===== src/rtl/fifo_arb_pkg.sv =====
// Shared definitions for the FIFO write-port arbiter.
//   arb_state_t    : FSM encoding (idle / port granted)
//   rr_pick_t      : result of a round-robin search (found flag + index)
//   rr_pick()      : round-robin priority search over up to RR_MAX_REQ requesters
package fifo_arb_pkg;

    localparam int NUM_REQ_DEF   = 4;
    localparam int MAX_BURST_DEF = 4;

    // Widest requester vector the helper function handles.
    localparam int RR_MAX_REQ = 8;
    localparam int RR_IDX_W   = 3;

    typedef enum logic {
        ARB_IDLE  = 1'b0,
        ARB_GRANT = 1'b1
    } arb_state_t;

    typedef struct packed {
        logic                found;
        logic [RR_IDX_W-1:0] idx;
    } rr_pick_t;

    // Search starts one past the previous owner and wraps, so the previous
    // owner has the lowest priority. Only the low num_req bits of valid_vec
    // take part.
    function automatic rr_pick_t rr_pick(
        input logic [RR_MAX_REQ-1:0] valid_vec,
        input logic [RR_IDX_W-1:0]   last_owner,
        input int                    num_req
    );
        rr_pick_t res;
        int       cand;
        res  = '0;
        cand = 0;
        for (int k = 1; k <= num_req; k++) begin
            cand = (int'(last_owner) + k) % num_req;
            if (!res.found && valid_vec[RR_IDX_W'(cand)]) begin
                res.found = 1'b1;
                res.idx   = RR_IDX_W'(cand);
            end
        end
        return res;
    endfunction

endpackage


===== src/rtl/rr_arbiter_core.sv =====
// Combinational round-robin selector.
//   valid_vec  : in,  NUM_REQ   requesters wanting the port
//   last_owner : in,  ID_W      index of the most recent owner
//   found      : out, 1         at least one requester is valid
//   winner     : out, ID_W      selected requester (0 when none found)
module rr_arbiter_core
    import fifo_arb_pkg::*;
#(
    parameter int NUM_REQ = NUM_REQ_DEF,
    parameter int ID_W    = $clog2(NUM_REQ)
) (
    input  logic [NUM_REQ-1:0] valid_vec,
    input  logic [ID_W-1:0]    last_owner,
    output logic               found,
    output logic [ID_W-1:0]    winner
);

    rr_pick_t pick;

    assign pick  = rr_pick(RR_MAX_REQ'(valid_vec), RR_IDX_W'(last_owner), NUM_REQ);
    assign found = pick.found;

    // Narrow the package-wide index down to this instance's id width.
    always_comb begin
        winner = '0;
        for (int i = 0; i < NUM_REQ; i++) begin
            if (pick.idx == RR_IDX_W'(i)) begin
                winner = ID_W'(i);
            end
        end
    end

endmodule


===== src/rtl/fifo_wr_arbiter.sv =====
// Shares one FIFO write port between NUM_REQ valid/ready producers using
// round-robin arbitration with a burst lock of up to MAX_BURST words.
//   clk          : in,  1               clock, all state on posedge
//   rst          : in,  1               asynchronous reset, active low
//   req_valid    : in,  NUM_REQ         per-requester word valid
//   req_data     : in,  NUM_REQ*DATA_W  requester i at [i*DATA_W +: DATA_W]
//   req_ready    : out, NUM_REQ         per-requester accept
//   fifo_full    : in,  1               FIFO full flag
//   fifo_wr_en   : out, 1               FIFO write enable
//   fifo_data_in : out, DATA_W          FIFO write data
//   grant_valid  : out, 1               a requester owns the port
//   grant_id     : out, ID_W            current owner index
//   wr_total     : out, CNT_W           words written, wraps
//
// state     | meaning
// ----------+--------------------------------------------------------
// ARB_IDLE  | no owner; picks the next valid requester, no data moves
// ARB_GRANT | grant_id owns the port; words pass while FIFO not full
module fifo_wr_arbiter
    import fifo_arb_pkg::*;
#(
    parameter  int NUM_REQ   = NUM_REQ_DEF,
    parameter  int DATA_W    = 8,
    parameter  int MAX_BURST = MAX_BURST_DEF,
    parameter  int CNT_W     = 16,
    localparam int ID_W      = $clog2(NUM_REQ)
) (
    input  logic                      clk,
    input  logic                      rst,
    input  logic [NUM_REQ-1:0]        req_valid,
    input  logic [NUM_REQ*DATA_W-1:0] req_data,
    output logic [NUM_REQ-1:0]        req_ready,
    input  logic                      fifo_full,
    output logic                      fifo_wr_en,
    output logic [DATA_W-1:0]         fifo_data_in,
    output logic                      grant_valid,
    output logic [ID_W-1:0]           grant_id,
    output logic [CNT_W-1:0]          wr_total
);

    localparam int BURST_W = 4;
    localparam logic [BURST_W-1:0] BURST_LAST = BURST_W'(MAX_BURST - 1);

    arb_state_t         state, state_nxt;
    logic [ID_W-1:0]    grant_id_nxt;
    logic               grant_valid_nxt;
    logic [BURST_W-1:0] burst_cnt, burst_nxt;
    logic [ID_W-1:0]    last_owner, last_nxt;
    logic [CNT_W-1:0]   total_nxt;

    logic               arb_found;
    logic [ID_W-1:0]    arb_winner;
    logic               owner_valid;
    logic [DATA_W-1:0]  owner_data;

    rr_arbiter_core #(
        .NUM_REQ (NUM_REQ),
        .ID_W    (ID_W)
    ) u_rr (
        .valid_vec  (req_valid),
        .last_owner (last_owner),
        .found      (arb_found),
        .winner     (arb_winner)
    );

    assign owner_valid = req_valid[grant_id];
    assign owner_data  = req_data[grant_id*DATA_W +: DATA_W];

    always_ff @(posedge clk or negedge rst) begin
        if (!rst) begin
            state       <= ARB_IDLE;
            grant_id    <= '0;
            grant_valid <= 1'b0;
            burst_cnt   <= '0;
            last_owner  <= ID_W'(NUM_REQ - 1);
            wr_total    <= '0;
        end else begin
            state       <= state_nxt;
            grant_id    <= grant_id_nxt;
            grant_valid <= grant_valid_nxt;
            burst_cnt   <= burst_nxt;
            last_owner  <= last_nxt;
            wr_total    <= total_nxt;
        end
    end

    // Port outputs are decoded from the registered state only, so an
    // asynchronous reset removes every write/ready strobe immediately.
    always_comb begin
        state_nxt       = state;
        grant_id_nxt    = grant_id;
        grant_valid_nxt = grant_valid;
        burst_nxt       = burst_cnt;
        last_nxt        = last_owner;
        total_nxt       = wr_total;
        req_ready       = '0;
        fifo_wr_en      = 1'b0;
        fifo_data_in    = '0;

        case (state)
            ARB_IDLE: begin
                if (arb_found) begin
                    state_nxt       = ARB_GRANT;
                    grant_id_nxt    = arb_winner;
                    grant_valid_nxt = 1'b1;
                    burst_nxt       = '0;
                end
            end
            ARB_GRANT: begin
                req_ready[grant_id] = !fifo_full;
                fifo_wr_en          = owner_valid && !fifo_full;
                fifo_data_in        = owner_data;
                if (fifo_wr_en) begin
                    total_nxt = wr_total + 1'b1;
                    burst_nxt = burst_cnt + 1'b1;
                end
                // A full FIFO alone never releases; the owner keeps the port
                // until it drops valid or finishes its burst.
                if (!owner_valid || (fifo_wr_en && burst_cnt == BURST_LAST)) begin
                    state_nxt       = ARB_IDLE;
                    grant_valid_nxt = 1'b0;
                    last_nxt        = grant_id;
                    burst_nxt       = '0;
                end
            end
            default: begin
                state_nxt = ARB_IDLE;
            end
        endcase
    end

endmodule


===== config.mk =====
export PLATFORM = ihp-sg13g2
export DESIGN_NAME = fifo_wr_arbiter
export DESIGN_NICKNAME = d
export VERILOG_FILES = /design/src/rtl/fifo_arb_pkg.sv /design/src/rtl/rr_arbiter_core.sv /design/src/rtl/fifo_wr_arbiter.sv
export SDC_FILE = /design/constraint.sdc
export NUM_CORES = 1
export LEC_CHECK = 0
export ABC_AREA = 1
export BUFFER_PORTS_ARGS = -buffer_cell sg13g2_buf_2
export CORE_ASPECT_RATIO = 0.7
export CORE_MARGIN = 22
export CORE_UTILIZATION = 30
export DETAILED_ROUTE_END_ITERATION = 10
export MAX_ROUTING_LAYER = Metal4
export PLACE_DENSITY = 0.56
export SLEW_MARGIN = 15
export SYNTH_ARGS = -nofsm -noshare
export SYNTH_HDL_FRONTEND = slang
export SYNTH_SLANG_ARGS = --single-unit

===== constraint.sdc =====
create_clock -name clk -period 1.5 [get_ports clk]
set_input_delay 0.3 -clock clk [delete_from_list [all_inputs] [get_ports clk]]
set_output_delay 0.3 -clock clk [all_outputs]
set_load 0.01 [all_outputs]

==> results of run 1 <==
-- worst reg2reg max path: cells and delay by family, from the launching register on --
kind             cells  stage delay (ns)
flip-flops           1             0.21
AND/OR/NAND/NOR      7             0.96
XOR/XNOR             1             0.10
-- area by class of cell --
class | instances | area, µm² | share of cell area
repair buffers | 88 | 780 | 0.214
clock inverters | 2 | 10.9 | 0.00299
inverters | 27 | 151 | 0.0414
clock buffers | 5 | 72.6 | 0.0200
flip-flops and latches | 26 | 1280 | 0.351
multi-input cells | 139 | 1350 | 0.370
-- routing by layer --
metal,wire (µm),part of all wire
Metal2,3970,0.58
Metal3,2770,0.41
Metal4,88,0.013
Metal5,0,0
-- flip-flops by register name, indices dropped and copies added (netlist names) --
register / flops
grant_valid: 1
state: 1
burst_cnt: 4
last_owner: 2
grant_id: 2
wr_total: 16
-- placed cells by master (no fill, tap or decap) --
cell,instances
xor2_1,4
a22oi_1,1
nand3_1,9
dfrbpq_2,2
buf_2,74
mux2_1,1
o21ai_1,20
nor2b_1,3
a21o_1,2
xnor2_1,13
inv_2,2
nor3_2,2
inv_1,27
nand2_1,31
dfrbpq_1,24
buf_1,13
nor3_1,4
nor2_2,4
buf_4,6
a221oi_1,8
nand2b_1,2
nand4_1,1
a21oi_1,7
nor2_1,23
and2_1,1
nand2_2,3
-- cells by family (layout without fill, tap and decap cells) --
group | after synthesis | count (layout)
AND/OR/NAND/NOR | 83 | 83
AO/OA/AOI/OAI | 38 | 38
buffers and inverters | 30 | 122
flip-flops | 26 | 26
XOR/XNOR | 17 | 17
multiplexers | 1 | 1
-- report_power, final --
| group | switching (W) | internal, W |
|---|---|---|
| combinational | 0.000669 | 0.000492 |
| clock | 0.000143 | 0.000127 |
| sequential | 0.000103 | 0.00116 |
-- cell usage after synthesis --
| library cell | n |
|---|---|
| nand2b_1 | 2 |
| nor3_1 | 5 |
| o21ai_1 | 20 |
| buf_8 | 1 |
| a21o_1 | 2 |
| xnor2_1 | 13 |
| mux2_1 | 1 |
| buf_1 | 2 |
| a22oi_1 | 1 |
| xor2_1 | 4 |
| a221oi_1 | 8 |
| dfrbpq_1 | 26 |
| a21oi_1 | 7 |
| nor3_2 | 1 |
| nor2_1 | 24 |
| nand4_1 | 1 |
| inv_1 | 27 |
| nor2_2 | 3 |
| nand2_2 | 2 |
| nand2_1 | 32 |
| and2_1 | 1 |
| nand3_1 | 9 |
| nor2b_1 | 3 |
-- worst paths after layout --
path / from / to / cells after the start
setup reg to reg: wr_total[3] / wr_total[15] / 8
hold / removal: wr_total[15] / wr_total[15] / 1
setup / recovery: wr_total[3] / wr_total[15] / 8
hold reg to reg: wr_total[15] / wr_total[15] / 1
max in group asynchronous: rst / burst_cnt[1] / 2
min in group asynchronous: rst / wr_total[7] / 1
-- metrics by stage --
stage / util / std cells
3_5_place_dp: 0.385 / 278
2_1_floorplan: - / 195
4_1_cts: 0.395 / 285
5_1_grt: 0.399 / 287
6_report: 0.399 / 287
3_3_place_gp: 0.385 / 278
-- repair_timing --
item / 4_1_cts / 5_1_grt
gates resized for setup: 2 / 10
setup endpoints to repair: 8 / 12
pin swaps: 0 / 5
hold endpoints to repair: 0 / 0
setup buffers: 0 / 2
==> flow_metrics.py, run 1 <==
metrics = {
    "placement": {
        "hpwl_mm": 5.82,
        "placedInstanceArea_um2": 3510,
        "place_congestion": 0.603,
        "place_ws_ns": 0.0766,
        "portBuffers": 70,
    },
    "clock_tree": {
        "cts_tree": "done",
        "clock_latency_ns": 0.19,
        "cts_num_sinks": 26,
        "clock_path_buffers": 2,
        "clockRootBuffer": "buf_4",
        "cts.htree.levels": 2,
        "clk_pin_slew_worst_paths_ns": 0.05,
        "holdBufCountCts": 0,
        "numCtsBuffers": 5,
    },
    "sta": {
        "clock_skew_ns": 0.00122,
        "hold_violations": 0,
        "layout_setup_ws_ns": 0.106,
        "fmax_mhz": 718,
        "drv_fanout": 0,
        "finalSetupTns_ns": 0,
        "drv_slew": 0,
        "slew_headroom": 0.925,
        "period_share": 0.929,
        "finalSetupViolCount": 0,
        "hold_slack_ns": 0.283,
        "worst_pin_slew_ns": 0.189,
        "finalCriticalPeriod_ns": 1.39,
    },
    "critical_path": {
        "crit_path_cell_trace": "nand2_1 > nor2_2 > nand3_1 > nor3_2 > nand4_1 > nor3_2 > nand3_1 > xnor2_1",
        "arrival_ns": 1.47,
        "rrSetupSlack_ns": 0.11,
        "path_max_fanout": 4,
        "end_kind": "flop",
        "critPathBufInv": 0,
        "max_stage_delay_ns": 0.21,
        "critPathTopFamily": "simple AND/OR/NAND/NOR gates",
        "path_class": "reg2reg",
        "crit_slowest_cell": "dfrbpq_1",
        "startpoint_type": "flop",
        "worstPathRequired_ns": 1.58,
    },
    "cells_and_area": {
        "drive_above_1_share": 0.324,
        "final_area_um2": 3640,
        "diodes": 0,
        "fillers": 601,
        "area_growth_pct": 30.4,
        "nets": 326,
    },
    "global_route": {
        "grt_pass1_wl_mm": 10.6,
        "grtUsagemetal3": 0.0717,
        "antenna_found_initial": 0,
        "use_metal2": 0.122,
        "grt_pass1_vias": 1615,
        "grt_use_total": 0.0653,
        "grt_busiest_layer": "Metal2",
        "grtUsagemetal4": 0,
        "overflow": 0,
        "grt_max_degree": 9,
    },
    "min_path": {
        "holdCritPathClass": "reg2reg",
    },
    "synth": {
        "synthesis.area_um2": 2790,
        "synthMuxAreaShare": 0.00650,
        "synth_compound_area_frac": 0.142,
        "synth_comb_area_leader": "simple AND/OR/NAND/NOR gates",
        "yosysTopAreaCell": "dfrbpq_1",
        "synth-simple-area-share": 0.240,
        "synth_top_area_frac": 0.456,
        "yosysWarnings": 1,
        "yosys-top-cells-area": "dfrbpq_1 (46%), nand2_1 (8.3%), xnor2_1 (6.8%), o21ai_1 (6.5%), nor2_1 (6.2%)",
        "synthesis.instances": 195,
        "ys_types": 23,
        "yosysSeqAreaShare": 0.456,
        "syn-num-nets": 234,
        "synth_xor_xnor_area_share": 0.0884,
        "synth-seq-cells": 26,
        "avgSynthCellArea_um2": 14.3,
    },
    "floorplan": {
        "design.die.area_um2": 19900,
        "core_um2": 9110,
        "chipWidth_um": 159,
        "nWellTaps": 0,
        "row_count": 21,
        "io_pins": 71,
        "initial_utilization": 0.306,
        "die_y_um": 125,
    },
    "route": {
        "drt_pass1_iterations": 4,
        "routed_via_density": 5.32,
        "wl_per_cell_um": 23.8,
        "remaining_drc_errors": 0,
        "vias": 1528,
        "drt-total-wl_mm": 6.82,
        "postRouteAntennaNets": 0,
        "drt-initial-drc-count": 38,
    },
    "power": {
        "ir_worst_vdd_uv": 6550,
        "total_power_w": 0.00270,
        "powerDensity_nw_per_um2": 742,
        "leakage_nw": 354,
    },
    "job": {
        "drv_cap": 0,
    },
    "run_status": {
        "status": "finished clean",
    },
}
No activity file was read; power rests on OpenSTA's default activity.
==> run 2: changes to the inputs <==
--- a/config.mk
+++ b/config.mk
@@ -12,8 +12,9 @@
 export CORE_UTILIZATION = 30
 export DETAILED_ROUTE_END_ITERATION = 10
 export MAX_ROUTING_LAYER = Metal4
-export PLACE_DENSITY = 0.56
+export PLACE_DENSITY = 0.55
 export SLEW_MARGIN = 15
 export SYNTH_ARGS = -nofsm -noshare
 export SYNTH_HDL_FRONTEND = slang
+export SYNTH_HIERARCHICAL = 1
 export SYNTH_SLANG_ARGS = --single-unit
==> flow_metrics.py, run 2 <==
metrics = {
    "cells_and_area": {
        "mostFrequentLayoutCell": "buf_2",
        "regMostFlops": "wr_total",
        "diodes": 0,
        "nets": 352,
        "drive_above_1_share": 0.351,
        "area_growth_pct": 26.7,
        "largest_reg_flops": 16,
        "fin_cells": 313,
        "mostFrequentLayoutCells": "buf_2 (75), nand2_1 (35), inv_1 (32), dfrbpq_1 (23), nor2_1 (21)",
        "utilization": 0.386,
        "final_area_um2": 3870,
        "fillers": 668,
        "biggestRegsByFlops": "wr_total x16, burst_cnt x4",
    },
    "sta": {
        "hold_violations": 0,
        "slew_headroom": 0.910,
        "worst_pin_slew_ns": 0.226,
        "period_share": 0.927,
        "finalSetupViolCount": 0,
        "finalCriticalPeriod_ns": 1.39,
        "drv_fanout": 0,
        "drv_slew": 0,
        "clock_skew_ns": 0.00251,
        "finalSetupTns_ns": 0,
        "fmax_mhz": 719,
    },
    "critical_path": {
        "critPathCapture": "wr_total[15]",
        "rr_startpoint": "wr_total[1]",
        "path_max_fanout": 4,
        "r2r-end": "wr_total[15]",
        "rrSetupSlack_ns": 0.11,
        "cp-startpoint": "wr_total[1]",
        "end_kind": "flop",
        "arrival_ns": 1.47,
        "r2r_cells": 8,
        "startpoint_type": "flop",
        "path_class": "reg2reg",
        "worstPathRequired_ns": 1.58,
    },
    "synth": {
        "synthMuxAreaShare": 0.00594,
        "ys_types": 27,
        "yosysWarnings": 4,
        "yosysSeqAreaShare": 0.417,
        "synthesis.instances": 218,
        "synthesis.area_um2": 3060,
        "yosysMostFrequentCell": "nand2_1",
        "synth_top_area_frac": 0.417,
        "synth-simple-area-share": 0.314,
        "syn-num-nets": 257,
        "yosysTopAreaCell": "dfrbpq_1",
        "avgSynthCellArea_um2": 14.0,
        "yosys-top-cells-area": "dfrbpq_1 (42%), nand2_1 (8.3%), nor2_1 (5.5%), inv_1 (5.3%), xnor2_1 (4.8%)",
        "synth_xor_xnor_area_share": 0.0665,
        "synth-seq-cells": 26,
        "synth_common_cells": "nand2_1 (35), inv_1 (30), dfrbpq_1 (26), nor2_1 (23)",
        "synth_comb_area_leader": "simple AND/OR/NAND/NOR gates",
        "synthFlopType": "dfrbpq_1",
        "synth_compound_area_frac": 0.110,
    },
    "route": {
        "postRouteAntennaNets": 0,
        "vias": 1642,
        "drt_pass1_iterations": 4,
        "wl_metal2_mm": 3.10,
        "remaining_drc_errors": 0,
        "drt-initial-drc-count": 51,
        "drt-total-wl_mm": 7.04,
        "wl_per_cell_um": 22.5,
        "routed_via_density": 5.25,
        "dr_wl_metal3_mm": 3.90,
        "dr_wl_metal4_um": 37,
    },
    "global_route": {
        "grt_use_total": 0.0646,
        "overflow": 0,
        "grt_max_degree": 9,
        "antenna_found_initial": 0,
        "grt_pass1_wl_mm": 11.0,
        "grt_pass1_vias": 1822,
    },
    "clock_tree": {
        "clk_pin_slew_worst_paths_ns": 0.05,
        "cts.htree.levels": 2,
        "numCtsBuffers": 5,
        "cts_num_sinks": 26,
        "clock_latency_ns": 0.19,
        "cts_tree": "done",
        "clock_path_buffers": 2,
        "clockRootBuffer": "buf_4",
    },
    "floorplan": {
        "io_pins": 71,
        "core_um2": 10000,
        "nWellTaps": 0,
        "chipWidth_um": 165,
        "die_y_um": 128,
        "design.die.area_um2": 21100,
        "row_count": 22,
        "initial_utilization": 0.305,
    },
    "placement": {
        "portBuffers": 70,
        "hpwl_mm": 5.82,
        "placedInstanceArea_um2": 3730,
        "place_congestion": 0.766,
        "dp_cells": 301,
    },
    "power": {
        "total_power_w": 0.00288,
        "sw_frac_of_total": 0.357,
        "powerDensity_nw_per_um2": 743,
        "seqPwrFrac": 0.439,
        "ir_worst_vdd_uv": 8290,
        "p_clk_frac": 0.096,
        "p_comb_frac": 0.465,
        "p_int_w": 0.00185,
        "leakage_nw": 398,
        "p_sw_w": 0.00103,
    },
    "run_status": {
        "status": "finished clean",
    },
    "job": {
        "drv_cap": 0,
    },
    "min_path": {
        "holdCritPathClass": "reg2reg",
    },
}
-- run 2: layout make-up --
class | instances | area, µm² | area share
multi-input combinational | 157 | 1520 | 0.394
sequential | 26 | 1280 | 0.330
timing repair buffer | 91 | 797 | 0.206
inverter | 32 | 189 | 0.0487
clock buffer | 5 | 72.6 | 0.0187
clock inverter | 2 | 10.9 | 0.00281
-- run 2: worst min-delay path by stage --
stage | start | endpoint | slack [ns] | cells past startpoint
after floorplan | last_owner[0] | last_owner[0] | 0.27 | 2
after global placement | wr_total[15] | wr_total[15] | 0.27 | 1
after detailed placement | wr_total[15] | wr_total[15] | 0.27 | 1
after CTS | wr_total[15] | wr_total[15] | 0.29 | 1
after global routing | wr_total[15] | wr_total[15] | 0.29 | 1
final | wr_total[15] | wr_total[15] | 0.28 | 1
-- run 2: stage by stage --
stage | setup WS [ns] | hold WS [ns]
2_1_floorplan | 0.0184 | 0.268
3_3_place_gp | 0.101 | 0.273
3_5_place_dp | 0.0829 | 0.273
4_1_cts | 0.0367 | 0.286
5_1_grt | -0.00708 | 0.295
6_report | 0.109 | 0.281
-- run 2: timing repair --
action / in CTS / in global routing
gates resized for setup: 0 / 10
hold buffers: 0 / 0
endpoints found under the setup margin: 0 / 16
setup buffers: 0 / 5
-- run 2: routing by layer --
metal   up-vias  part of all wire  GRT usage
Metal2      717              0.44     0.0935
Metal4        0            0.0053          0
Metal5        -                 0          -
Metal3       14              0.55     0.0915
Metal1      911                 -          -
-- run 2: logic make-up after synthesis --
logic type,Yosys count
mux,1
compound gates,31
xor+xnor,14
simple gates,111
flops,26
buf+inv,35
-- run 2: power groups by stage --
| stage | sequential (W) | combinational, W | clock (W) |
|---|---|---|---|
| 2_1_floorplan | 0.00126 | 0.000924 | 0 |
| 3_3_place_gp | 0.00127 | 0.00133 | 0 |
| 3_5_place_dp | 0.00127 | 0.00132 | 0 |
| 4_1_cts | 0.00126 | 0.00133 | 0.000284 |
| 5_1_grt | 0.00128 | 0.00151 | 0.000306 |
| 6_report | 0.00126 | 0.00134 | 0.000276 |
-- run 2: critical path, cell delays in order (launching register included) --
cell	delay, ns
dfrbpq_2	0.21
nand2_1	0.08
nor2_2	0.09
nand3_1	0.14
nor3_2	0.13
nand4_1	0.19
nor3_2	0.17
nand3_1	0.15
xnor2_1	0.11
